File: src/rtl/switch_debounce_pwm_defs.vh
// Default build constants for switch_debounce_pwm.
// 12 MHz board clock, 10 ms debounce window, 8-bit PWM.
`ifndef SWITCH_DEBOUNCE_PWM_DEFS_VH
`define SWITCH_DEBOUNCE_PWM_DEFS_VH
`define SDP_CLK_HZ 12000000
`define SDP_DEBOUNCE_CYCLES (`SDP_CLK_HZ / 100)
`define SDP_PWM_BITS 8
`endif

File: src/rtl/switch_debounce_pwm_pkg.sv
// Shared defaults for the switch conditioner / PWM slice.
// Pulls board constants from switch_debounce_pwm_defs.vh.
`include "switch_debounce_pwm_defs.vh"
package switch_debounce_pwm_pkg;
   localparam int CLK_HZ = `SDP_CLK_HZ;
   localparam int DEF_DEBOUNCE_CYCLES = `SDP_DEBOUNCE_CYCLES;
   localparam int DEF_PWM_BITS = `SDP_PWM_BITS;
   localparam int DEF_CNT_W = 17;
endpackage

File: src/rtl/switch_debounce_pwm_debounce.sv
// One switch channel: 2-flop synchroniser, stability counter,
// debounced level and 1-cycle rise/fall pulses.
// Ports: clk, rst (async high), sw (raw pad),
//   state (debounced), rise, fall (edge pulses).
module switch_debounce
   import switch_debounce_pwm_pkg::*;
#(
   parameter int DEBOUNCE_CYCLES = DEF_DEBOUNCE_CYCLES,
   parameter int CNT_W = DEF_CNT_W
) (
   input  logic clk,
   input  logic rst,
   input  logic sw,
   output logic state,
   output logic rise,
   output logic fall
);
   localparam logic [CNT_W-1:0] LAST = CNT_W'(DEBOUNCE_CYCLES - 1);

   logic q1;
   logic q2;
   logic [CNT_W-1:0] cnt;

   always_ff @(posedge clk or posedge rst) begin
      if (rst) begin
         q1    <= 1'b0;
         q2    <= 1'b0;
         cnt   <= '0;
         state <= 1'b0;
         rise  <= 1'b0;
         fall  <= 1'b0;
      end else begin
         q1   <= sw;
         q2   <= q1;
         rise <= 1'b0;
         fall <= 1'b0;
         if (q2 == state) begin
            cnt <= '0;
         end else if (cnt == LAST) begin
            // held long enough: accept and pulse on the same edge
            state <= q2;
            cnt   <= '0;
            rise  <= q2;
            fall  <= ~q2;
         end else begin
            cnt <= cnt + 1'b1;
         end
      end
   end
endmodule

File: src/rtl/switch_debounce_pwm.sv
// Multi-channel switch debouncer plus per-channel LED PWM.
// Ports: CLK12, RESET (async high), SW, DUTY (packed per channel),
//   SW_STATE, SW_RISE, SW_FALL, PWM_OUT (registered).
// Macro SWITCH_DEBOUNCE_PWM_BREATHE_EN: ramped fade replaces on/off gating.
module switch_debounce_pwm
   import switch_debounce_pwm_pkg::*;
#(
   parameter int NUM_CH = 3,
   parameter int DEBOUNCE_CYCLES = DEF_DEBOUNCE_CYCLES,
   parameter int CNT_W = DEF_CNT_W,
   parameter int PWM_BITS = DEF_PWM_BITS
) (
   input  logic                       CLK12,
   input  logic                       RESET,
   input  logic [NUM_CH-1:0]          SW,
   input  logic [NUM_CH*PWM_BITS-1:0] DUTY,
   output logic [NUM_CH-1:0]          SW_STATE,
   output logic [NUM_CH-1:0]          SW_RISE,
   output logic [NUM_CH-1:0]          SW_FALL,
   output logic [NUM_CH-1:0]          PWM_OUT
);
   logic [PWM_BITS-1:0] pc;
   logic [PWM_BITS-1:0] duty_q [NUM_CH];
   logic wrap;

   assign wrap = &pc;

   for (genvar g = 0; g < NUM_CH; g++) begin : g_ch
      switch_debounce #(
         .DEBOUNCE_CYCLES(DEBOUNCE_CYCLES),
         .CNT_W(CNT_W)
      ) u_db (
         .clk(CLK12),
         .rst(RESET),
         .sw(SW[g]),
         .state(SW_STATE[g]),
         .rise(SW_RISE[g]),
         .fall(SW_FALL[g])
      );
   end

   // duty only changes at the period boundary, so no runt pulses
   always_ff @(posedge CLK12 or posedge RESET) begin
      if (RESET) begin
         pc <= '0;
         for (int i = 0; i < NUM_CH; i++) duty_q[i] <= '0;
      end else begin
         pc <= pc + 1'b1;
         if (wrap) begin
            for (int i = 0; i < NUM_CH; i++)
               duty_q[i] <= DUTY[i*PWM_BITS +: PWM_BITS];
         end
      end
   end

`ifdef SWITCH_DEBOUNCE_PWM_BREATHE_EN
   logic [PWM_BITS-1:0] r [NUM_CH];

   // one ramp step per period; clamp wins so a lowered duty takes hold at once
   always_ff @(posedge CLK12 or posedge RESET) begin
      if (RESET) begin
         for (int i = 0; i < NUM_CH; i++) r[i] <= '0;
      end else if (wrap) begin
         for (int i = 0; i < NUM_CH; i++) begin
            if (r[i] > duty_q[i])
               r[i] <= duty_q[i];
            else if (SW_STATE[i] && (r[i] < duty_q[i]))
               r[i] <= r[i] + 1'b1;
            else if (!SW_STATE[i] && (r[i] != '0))
               r[i] <= r[i] - 1'b1;
         end
      end
   end

   always_ff @(posedge CLK12 or posedge RESET) begin
      if (RESET) begin
         PWM_OUT <= '0;
      end else begin
         for (int i = 0; i < NUM_CH; i++)
            PWM_OUT[i] <= (pc < r[i]);
      end
   end
`else
   always_ff @(posedge CLK12 or posedge RESET) begin
      if (RESET) begin
         PWM_OUT <= '0;
      end else begin
         for (int i = 0; i < NUM_CH; i++)
            PWM_OUT[i] <= SW_STATE[i] & (pc < duty_q[i]);
      end
   end
`endif
endmodule

File: config.mk
export PLATFORM = ihp-sg13g2
export DESIGN_NAME = switch_debounce_pwm
export DESIGN_NICKNAME = d
export VERILOG_FILES = /design/src/rtl/switch_debounce_pwm_pkg.sv /design/src/rtl/switch_debounce_pwm_debounce.sv /design/src/rtl/switch_debounce_pwm.sv
export VERILOG_INCLUDE_DIRS = /design/src /design/src/rtl
export SDC_FILE = /design/constraint.sdc
export NUM_CORES = 1
export LEC_CHECK = 0
export BUFFER_PORTS_ARGS = -buffer_cell sg13g2_buf_2
export CAP_MARGIN = 15
export CORE_MARGIN = 35
export CORE_UTILIZATION = 59
export CTS_CLUSTER_SIZE = 8
export DETAILED_ROUTE_END_ITERATION = 16
export PLACE_DENSITY = 0.82
export SETUP_SLACK_MARGIN = 0.2
export SLEW_MARGIN = 20
export SYNTH_ARGS = -nofsm -noshare
export SYNTH_HDL_FRONTEND = slang
export SYNTH_SLANG_ARGS = --single-unit
File: constraint.sdc
create_clock -name CLK12 -period 3.5 [get_ports CLK12]
set_input_delay 1.05 -clock CLK12 [delete_from_list [all_inputs] [get_ports CLK12]]
set_output_delay 1.05 -clock CLK12 [all_outputs]
set_load 0.01 [all_outputs]
* Yosys cells after proc, flatten, opt, wreduce, memory -nomap -nowiden
Index checks and enable logic that the tools add are counted.
** Operators by class
- Equality and inequality tests :: 6
- Magnitude comparators :: 3
- Reduce and logical (&&, ||, !) cells :: 4
- Muxes and demuxes :: 18
- $add $sub $neg :: 4
- Bitwise operators :: 9
** Operators by type and width (number)
- $mux 17 :: 6
- $add 17x1->17 const B :: 3
- $eq 17x17->1 const B :: 3
- $lt 8x8->1 :: 3
- $mux 1 :: 12
- $add 8x1->8 const B :: 1
- $reduce_and 8->1 :: 1
- $not 1->1 :: 6
- $reduce_and 2->1 :: 3
- $and 1x1->1 :: 3
- $eq 1x1->1 :: 3
** Word-level totals
- Logic and storage cells :: 67
- Bits of input ports :: 29
- Register bits after elaboration :: 101

* Depth between registers and ports, before layout
Gate-level depths: netlist of the first run.
- Depth after elaboration :: 3
- Depth in mapped cells :: 9
- Gate-level depth less buffers :: 6

* Hierarchy
From an unflattened synthesis of the first run, not the netlist that was laid out.
** Unflattened totals
- Cell total of the unflattened synthesis :: 467
- Area, all modules :: 8946.6 sq um
** By module, submodules not included
- switch_debounce :: area an instance 1934.2 sq um, cells an instance 106, times used 3
- switch_debounce_pwm :: area an instance 3144.1 sq um, cells an instance 149, times used 1

* Worst setup path after synthesis of the first run
OpenSTA, ideal clock, no wires.
- Kind :: register to output
- Start :: reg g_ch[2].u_db.state
- End :: out SW_STATE[2]
- Arrival :: 0.310 ns
- Cell stages (with the launch flop) :: 2
- Required time :: 2.450 ns
- Slack :: 2.140 ns
- Cell sequence :: dfrbpq_1 > buf_1
** RTL lines
- from (decl) :: line switch_debounce_pwm_debounce.sv:14 : output logic state,
- from (signal assigned) :: line switch_debounce_pwm_debounce.sv:41 : state <= q2;
- to (decl) :: line switch_debounce_pwm.sv:17 : output logic [NUM_CH-1:0] SW_STATE,
No word-level cell between the ends.

* Worst setup path in the final report of the first run
- Start :: reg g_ch[1].u_db.state
- End :: out SW_STATE[1]
** RTL lines (line)
- from (decl) :: switch_debounce_pwm_debounce.sv:14
- from (signal assigned) :: switch_debounce_pwm_debounce.sv:41
No word-level cell between the ends.

==> results.cfg, run 1 <==
[flow_run]
max_cap_viol_count = 0

[clocking]
postCtsSetupBuffers = 0
htreeDepth = 4
cts_tree = built
cts_hold_buf = 0
cts_resized = 0
cts-root-buf = buf_4
clock-sinks = 101
cts_buffer_depth = 2
clock_latency_ns = 0.34
clk_pin_slew_ns = 0.04
numCtsBuffers = 17

[synthesis]
syn_inst = 457
ys_seq_elements = 101
synth_top_area_share_pct = 57.7
synth_warnings = 1
syn_nets = 486
syn_avg_cell_area_um2 = 18.8
ys_types = 27
ys_seq_area_share_pct = 57.7
ys.flop_type = dfrbpq_1
yosysTopAreaCell = dfrbpq_1
yosys-top-cells-area = dfrbpq_1, xnor2_1, mux2_1
syn_area_mm2 = 0.00858

[setup_path]
critPathCaptureType = primary output
path_max_fanout = 8
cp_num_buf_inv = 1
path_class = reg2out
critical-path-top-delay-family = flip-flops
required_ns = 2.45
crit_path_start_kind = flop
worstPathCellList = buf_2
crit_arrival_ns = 0.77
slowest_stage = dfrbpq_1
max_stage_delay_ns = 0.28

[floorplanning]
core-area_mm2 = 0.0141
num_rows = 31
io_pins = 41
dieArea_mm2 = 0.0363
die_w_um = 191
initial_utilization_pct = 60.8
die_height_um = 191
taps = 0

[detailed_routing]
wl_metal2_um = 6790
drtIter0Drc = 80
wire_per_inst_um = 24.0
dr_total_vias = 3106
drc = 0
wl_metal3_um = 5280
viasPerCell = 6.05
ant_nets = 0
dr_wl_metal4_um = 248
drtPass1Iterations = 4
finalWirelength_um = 12300

[pwr]
switching_power_w = 0.000305
powerDensity_mw_per_mm2 = 242
pwr-share-seq_pct = 70.1
switching_share_pct = 13.6
p_comb_share_pct = 1.9
p_int_w = 0.00194
p_leak_nw = 358
pwr-share-clk_pct = 28.0
ir_drop_mv = 4.22

[placed_design]
dpl.hpwl_um = 9700
port_buffers = 40
gp_congestion = 0.500

[cells_and_area]
final_nets = 533
layout_common_cells = dfrbpq_1, nor2_1, inv_1, buf_2, xnor2_1
finalCoreUtilization_pct = 65.5
final_common_cell = dfrbpq_1
area_growth_pct = 7.82
n_antenna_cell = 0
drive_gt1_share_pct = 12.5

[timing]
fin_worst_skew_ns = 0.00363
relSlewSlack_pct = 87.9
worstMarginPinSlew_ns = 0.302
drv_slew = 0
rsz0062_at_grt = false
timing.final.crit_share_pct = 51.9
hold_viol = 0
setup_viol = 0
period_minus_slack_ns = 1.82
max_clock_freq_mhz = 551
tns_ns = 0
fanout_violations = 1

[hold_path]
hp-class = reg2reg

[grt]
grt_pass1_vias = 3212
grt_pass1_wl_um = 20000
grt_antenna_before_repair = 0
grt_max_degree = 17
track_usage_pct = 4.72
grt-ovfl-total = 0

[status]
outcome = complete, but fails checks
violations = fanout limit
-- path summary, 6_finish.rpt --
| path | start | to | slack [ns] | depth (start not counted) |
|---|---|---|---|---|
| setup reg to reg | pc[2] | duty_q[20] | 1.72 | 8 |
| min in group asynchronous | RESET | g_ch[2].u_db.cnt[0] | 1.03 | 2 |
| max in group asynchronous | RESET | duty_q[11] | 1.73 | 5 |
| hold reg to reg | g_ch[0].u_db.q1 | g_ch[0].u_db.q2 | 0.20 | 0 |
| hold / removal | g_ch[0].u_db.q1 | g_ch[0].u_db.q2 | 0.20 | 0 |
| setup / recovery | g_ch[1].u_db.state | SW_STATE[1] | 1.68 | 1 |
-- per-layer routing --
layer | vias up | track usage [%] | share of wire (%)
Metal1 | 1678 | - | -
Metal2 | 1368 | 11.8 | 55
Metal3 | 60 | 7.52 | 43
Metal4 | 0 | 0 | 2.0
Metal5 | - | 0 | 0
-- layout make-up --
cell class / instances / area (um^2)
fillers: 647 / 4870
clock buffers: 17 / 392
clock inverters: 11 / 59.9
inverters: 33 / 180
repair buffers: 61 / 515
multi-input cells: 290 / 3160
flip-flops and latches: 101 / 4950
-- Yosys cell counts (2+ instances only) --
master,number
nor4_1,8
a22oi_1,3
nand2b_1,17
a221oi_1,3
o21ai_1,18
inv_1,33
nand2_1,22
xnor2_1,32
nor2_1,57
xor2_1,25
nand3_1,19
and2_1,8
and4_1,3
nor2_2,4
buf_2,4
and3_1,4
a21oi_1,5
mux2_1,24
nor4_2,3
buf_8,3
nor3_1,9
dfrbpq_1,101
buf_1,26
nand4_1,14
or2_1,2
nor2b_1,9
-- through the flow --
step                      area (um^2)  power [W]  setup slack, ns  hold WS, ns  instances
final                            9250    0.00224             1.68        0.195        513
after detailed placement         8800    0.00163             1.37        0.187        485
after floorplan                  8580    0.00162            0.504        0.184        457
after global placement           8800    0.00163             1.39        0.185        485
after global routing             9250    0.00230             1.57        0.198        513
after CTS                        9250    0.00225             1.66        0.197        513
-- flip-flops by register name, summed over array words and instances, names as in the netlist --
name,cells
g_ch.u_db.q2,3
pc,8
duty_q,24
g_ch.u_db.fall,3
g_ch.u_db.cnt,51
g_ch.u_db.state,3
PWM_OUT,3
g_ch.u_db.rise,3
g_ch.u_db.q1,3
-- power by group through the flow --
| stage | registers (W) | logic, W | clock network (W) |
|---|---|---|---|
| after floorplan | 0.00159 | 0.0000233 | 0 |
| after global placement | 0.00159 | 0.0000414 | 0 |
| after detailed placement | 0.00159 | 0.0000424 | 0 |
| after CTS | 0.00157 | 0.0000427 | 0.000641 |
| after global routing | 0.00157 | 0.0000470 | 0.000681 |
| final | 0.00157 | 0.0000420 | 0.000628 |
-- logic make-up (layout without fill, tap and decap cells) --
logic type | Yosys count | in the layout | synth area share [%]
AOI/OAI and AO/OA | 30 | 30 | 3.47
xor gates and xnor gates | 57 | 57 | 9.64
buffers and inverters | 66 | 122 | 5.54
DFF | 101 | 101 | 57.7
muxes | 24 | 24 | 5.08
and+or+nand+nor | 179 | 179 | 18.6
Note: power is estimated with default switching activity, not from simulation.
==> run 2: changes to the inputs <==
==> constraint.sdc (replaced) <==
create_clock -name CLK12 -period 1.9 [get_ports CLK12]
set_input_delay 0.57 -clock CLK12 [delete_from_list [all_inputs] [get_ports CLK12]]
set_output_delay 0.57 -clock CLK12 [all_outputs]
set_load 0.01 [all_outputs]
==> results.cfg, run 2 (synthesized netlist as in run 1, its figures left out) <==
[cells_and_area]
multi_input_area_mm2 = 0.00316
largestRegisters = g_ch.u_db.cnt: 51 flops, duty_q: 24 flops, pc: 8 flops
final_common_cell = dfrbpq_1
final_cells = 513
fillCellCount = 661
drive_gt1_share_pct = 13.8
n_antenna_cell = 0
largest_register_ffs = 51
top_register = g_ch.u_db.cnt
area_growth_pct = 7.97
layout_common_cells = dfrbpq_1, nor2_1, buf_2, inv_1, xnor2_1
final_nets = 533
register_area_mm2 = 0.00495

[timing]
max_clock_freq_mhz = 645
tns_ns = 0
hold_viol = 0
drv_slew = 0
relSlewSlack_pct = 88.0
setup_viol = 0
fin_worst_skew_ns = 0.00281
worstMarginPinSlew_ns = 0.301
rsz0062_at_grt = false
period_minus_slack_ns = 1.55
fanout_violations = 1
timing.final.crit_share_pct = 81.7

[pwr]
p_leak_nw = 355
powerDensity_mw_per_mm2 = 445
total_power_w = 0.00412
ir_drop_mv = 6.88

[floorplanning]
taps = 0
io_pins = 41
die_w_um = 191
initial_utilization_pct = 60.8
num_rows = 31
core-area_mm2 = 0.0141
dieArea_mm2 = 0.0363
die_height_um = 191

[grt]
grt_max_degree = 17
grt_pass1_vias = 3166
grt_antenna_before_repair = 0
grt-ovfl-total = 0
grt_pass1_wl_um = 20300
track_usage_pct = 4.78

[status]
violations = fanout limit
outcome = complete, but fails checks

[detailed_routing]
dr_total_vias = 3104
wire_per_inst_um = 24.2
routed.top_layer = Metal5
drtIter0Drc = 137
viasPerCell = 6.05
dr_wl_metal4_um = 211
drc = 0
finalWirelength_um = 12400
wl_metal2_um = 7130
drtPass1Iterations = 4
ant_nets = 0
wl_metal3_um = 5050

[setup_path]
required_ns = 2.12
slowest_stage = nor4_2
critical-path-top-delay-family = simple AND/OR/NAND/NOR gates
path_class = reg2reg
path_max_fanout = 6
crit_path_start_kind = flop
worstPathCellList = and4_1 > nand4_1 > nor4_2 > nand4_1 > xor2_1 > nor2_2
critPathCaptureType = flop
crit_top_cell = nand4_1
cp_num_buf_inv = 0
max_stage_delay_ns = 0.30
crit_arrival_ns = 1.77
r2r_setup_slack_ns = 0.35

[placed_design]
dpl.hpwl_um = 9520
port_buffers = 40
placedCellCount = 485
gp_congestion = 0.503

[clocking]
cts-root-buf = buf_4
htreeDepth = 4
clock-sinks = 101
cts_buffer_depth = 2
postCtsSetupBuffers = 0
numCtsBuffers = 17
clk_pin_slew_ns = 0.04
clock_latency_ns = 0.34
cts_hold_buf = 0
cts_tree = built

[hold_path]
hp-class = reg2reg

[flow_run]
max_cap_viol_count = 0
## run 2: changes by cell type in the layout (fill, tap and decap cells not counted)
cell and delta:
buf_1 -6, inv_1 -1, inv_2 +1, buf_2 +6
## run 2: where the power goes
| part | internal [W] | switching (W) | total, W |
|---|---|---|---|
| Sequential | 0.00288 | 0.0000125 | 0.00289 |
| Clock | 0.000653 | 0.000492 | 0.00115 |
| Combinational | 0.0000311 | 0.0000478 | 0.0000790 |
## run 2: what timing repair did
item / 4_1_cts / 5_1_grt
resized for setup: 0 / 2
endpoints found under the setup margin: 0 / 14
endpoints found under the hold margin: 0 / 0
## run 2: area by class of cell
type	count	area share, %
Clock buffer	17	4.23
Clock inverter	11	0.646
Inverter	33	1.96
Multi-Input combinational cell	290	34.1
Sequential cell	101	53.4
Timing Repair Buffer	61	5.68
## run 2: per-layer routing
layer	GRT usage, %	up-vias
Metal1	-	1680
Metal2	12.8	1373
Metal3	6.91	48
Metal4	0	3
Metal5	0	-
## run 2: per-stage QoR
step	worst slack (ns)	instance area [um^2]	hold slack (ns)	util, %
2_1_floorplan	0.239	8580	0.184	-
3_3_place_gp	0.371	8810	0.186	62.4
3_5_place_dp	0.300	8810	0.184	62.4
4_1_cts	0.293	9260	0.195	65.6
5_1_grt	0.219	9260	0.197	65.6
6_report	0.349	9260	0.195	65.6
## run 2: path summary, 6_finish.rpt
path,startpoint,to,depth (start not counted)
max,g_ch[1].u_db.cnt[0],g_ch[1].u_db.cnt[14],6
min,g_ch[1].u_db.q1,g_ch[1].u_db.q2,0
max reg2reg,g_ch[1].u_db.cnt[0],g_ch[1].u_db.cnt[14],6
min reg2reg,g_ch[1].u_db.q1,g_ch[1].u_db.q2,0
max in group asynchronous,RESET,g_ch[1].u_db.cnt[14],4
min in group asynchronous,RESET,g_ch[2].u_db.rise,2
==> run 3: changes to the inputs <==
==> constraint.sdc (replaced) <==
create_clock -name CLK12 -period 1.5 [get_ports CLK12]
set_input_delay 0.45 -clock CLK12 [delete_from_list [all_inputs] [get_ports CLK12]]
set_output_delay 0.45 -clock CLK12 [all_outputs]
set_load 0.01 [all_outputs]
==> results.cfg, run 3 (synthesized netlist as in run 1, its figures left out) <==
[status]
outcome = complete, but fails checks
violations = fanout limit

[timing]
timing.final.crit_share_pct = 86.1
max_clock_freq_mhz = 775
fin_worst_skew_ns = 0.00322
rsz0062_at_grt = true
hold_viol = 0
worstMarginPinSlew_ns = 0.280
fanout_violations = 1
tns_ns = 0
setup_viol = 0
drv_slew = 0
period_minus_slack_ns = 1.29
relSlewSlack_pct = 88.8

[grt]
grt_pass1_wl_um = 20700
grt_antenna_before_repair = 0
track_usage_pct = 4.88
grt_pass1_vias = 3302
grt-ovfl-total = 0
grt_max_degree = 17

[placed_design]
port_buffers = 40
dpl.hpwl_um = 9920
gp_congestion = 0.508
placedCellCount = 499

[setup_path]
crit_path_start_kind = flop
path_max_fanout = 5
crit_arrival_ns = 1.49
critPathCaptureType = flop
required_ns = 1.70
path_class = reg2reg

[detailed_routing]
dr_total_vias = 3307
wl_metal2_um = 7500
drtPass1Iterations = 4
viasPerCell = 5.96
finalWirelength_um = 13300
routed.top_layer = Metal4
drtIter0Drc = 107
dr_wl_metal4_um = 365
wl_metal3_um = 5440
ant_nets = 0
drc = 0
wire_per_inst_um = 24.0

[cells_and_area]
largestRegisters = g_ch.u_db.cnt: 51 flops, duty_q: 24 flops, pc: 8 flops
area_growth_pct = 14.6
largest_register_ffs = 51
top_register = g_ch.u_db.cnt
final_common_cell = dfrbpq_1
drive_gt1_share_pct = 18.7
n_antenna_cell = 0
final_nets = 575
layout_common_cells = dfrbpq_1, nor2_1, buf_2, buf_1, inv_1
final_cells = 555

[floorplanning]
core-area_mm2 = 0.0141
taps = 0
initial_utilization_pct = 60.8
dieArea_mm2 = 0.0363
num_rows = 31
die_w_um = 191
io_pins = 41
die_height_um = 191

[pwr]
p_leak_nw = 335
powerDensity_mw_per_mm2 = 535
ir_drop_mv = 5.59

[clocking]
clk_pin_slew_ns = 0.04
htreeDepth = 4
numCtsBuffers = 17
cts-root-buf = buf_4
clock_latency_ns = 0.34
clock-sinks = 101
cts_hold_buf = 0
cts_buffer_depth = 2
cts_tree = built

[flow_run]
max_cap_viol_count = 0

[hold_path]
hp-class = reg2reg
[run 3: cell types whose count changed in the layout (fill, tap and decap cells not counted), sizes merged]
cell / change
buf: +42
[run 3: critical path, stage by stage, from the launching register on]
cell	delay [ns]
dfrbpq_2	0.21
and4_2	0.17
buf_2	0.10
nand3_1	0.12
nor4_1	0.16
nand3_1	0.15
buf_1	0.13
nor3_1	0.10
[run 3: metal layers]
metal	global-route usage, %	up-vias
Metal1	-	1764
Metal2	12.5	1466
Metal3	7.51	77
Metal4	0	0
Metal5	0	-
[run 3: timing repair]
action,4_1_cts,5_1_grt
pin swaps,8,19
gates cloned,0,0
resized for setup,5,19
setup buffers,13,15
setup endpoints to repair,39,52
[run 3: path summary, 6_finish.rpt]
kind                       cells after the start                 from  slack [ns]           endpoint
min in group asynchronous                      2                RESET        0.34  g_ch[1].u_db.rise
max in group asynchronous                      5                RESET        0.62         duty_q[11]
hold reg to reg                                0      g_ch[2].u_db.q1        0.19    g_ch[2].u_db.q2
setup / recovery                               7  g_ch[0].u_db.cnt[0]        0.21  g_ch[0].u_db.fall
hold / removal                                 0      g_ch[2].u_db.q1        0.19    g_ch[2].u_db.q2
setup reg to reg                               7  g_ch[0].u_db.cnt[0]        0.21  g_ch[0].u_db.fall
[run 3: layout make-up]
| cell class | instances | area (um^2) |
|---|---|---|
| fillers | 603 | 4290 |
| clock buffers | 17 | 392 |
| clock inverters | 11 | 59.9 |
| flip-flops and latches | 101 | 4970 |
| repair buffers | 103 | 1020 |
| inverters | 33 | 185 |
| multi-input cells | 290 | 3200 |
[run 3: per-stage QoR]
stage                     hold slack [ns]  worst slack, ns  total power [W]  instance area, um^2  util, %
after floorplan                     0.184            0.158          0.00376                 8610        -
after global placement              0.185            0.141          0.00381                 9000     63.8
after detailed placement            0.186           0.0753          0.00382                 9010     63.8
after CTS                           0.183            0.195          0.00528                 9600     68.0
after global routing                0.160            0.108          0.00540                 9830     69.6
final                               0.192            0.209          0.00526                 9830     69.6
[run 3: report_power, final]
group	switching, W	internal [W]
Clock	0.000645	0.000827
Sequential	0.0000116	0.00366
Combinational	0.0000707	0.0000490
Total	0.000727	0.00453
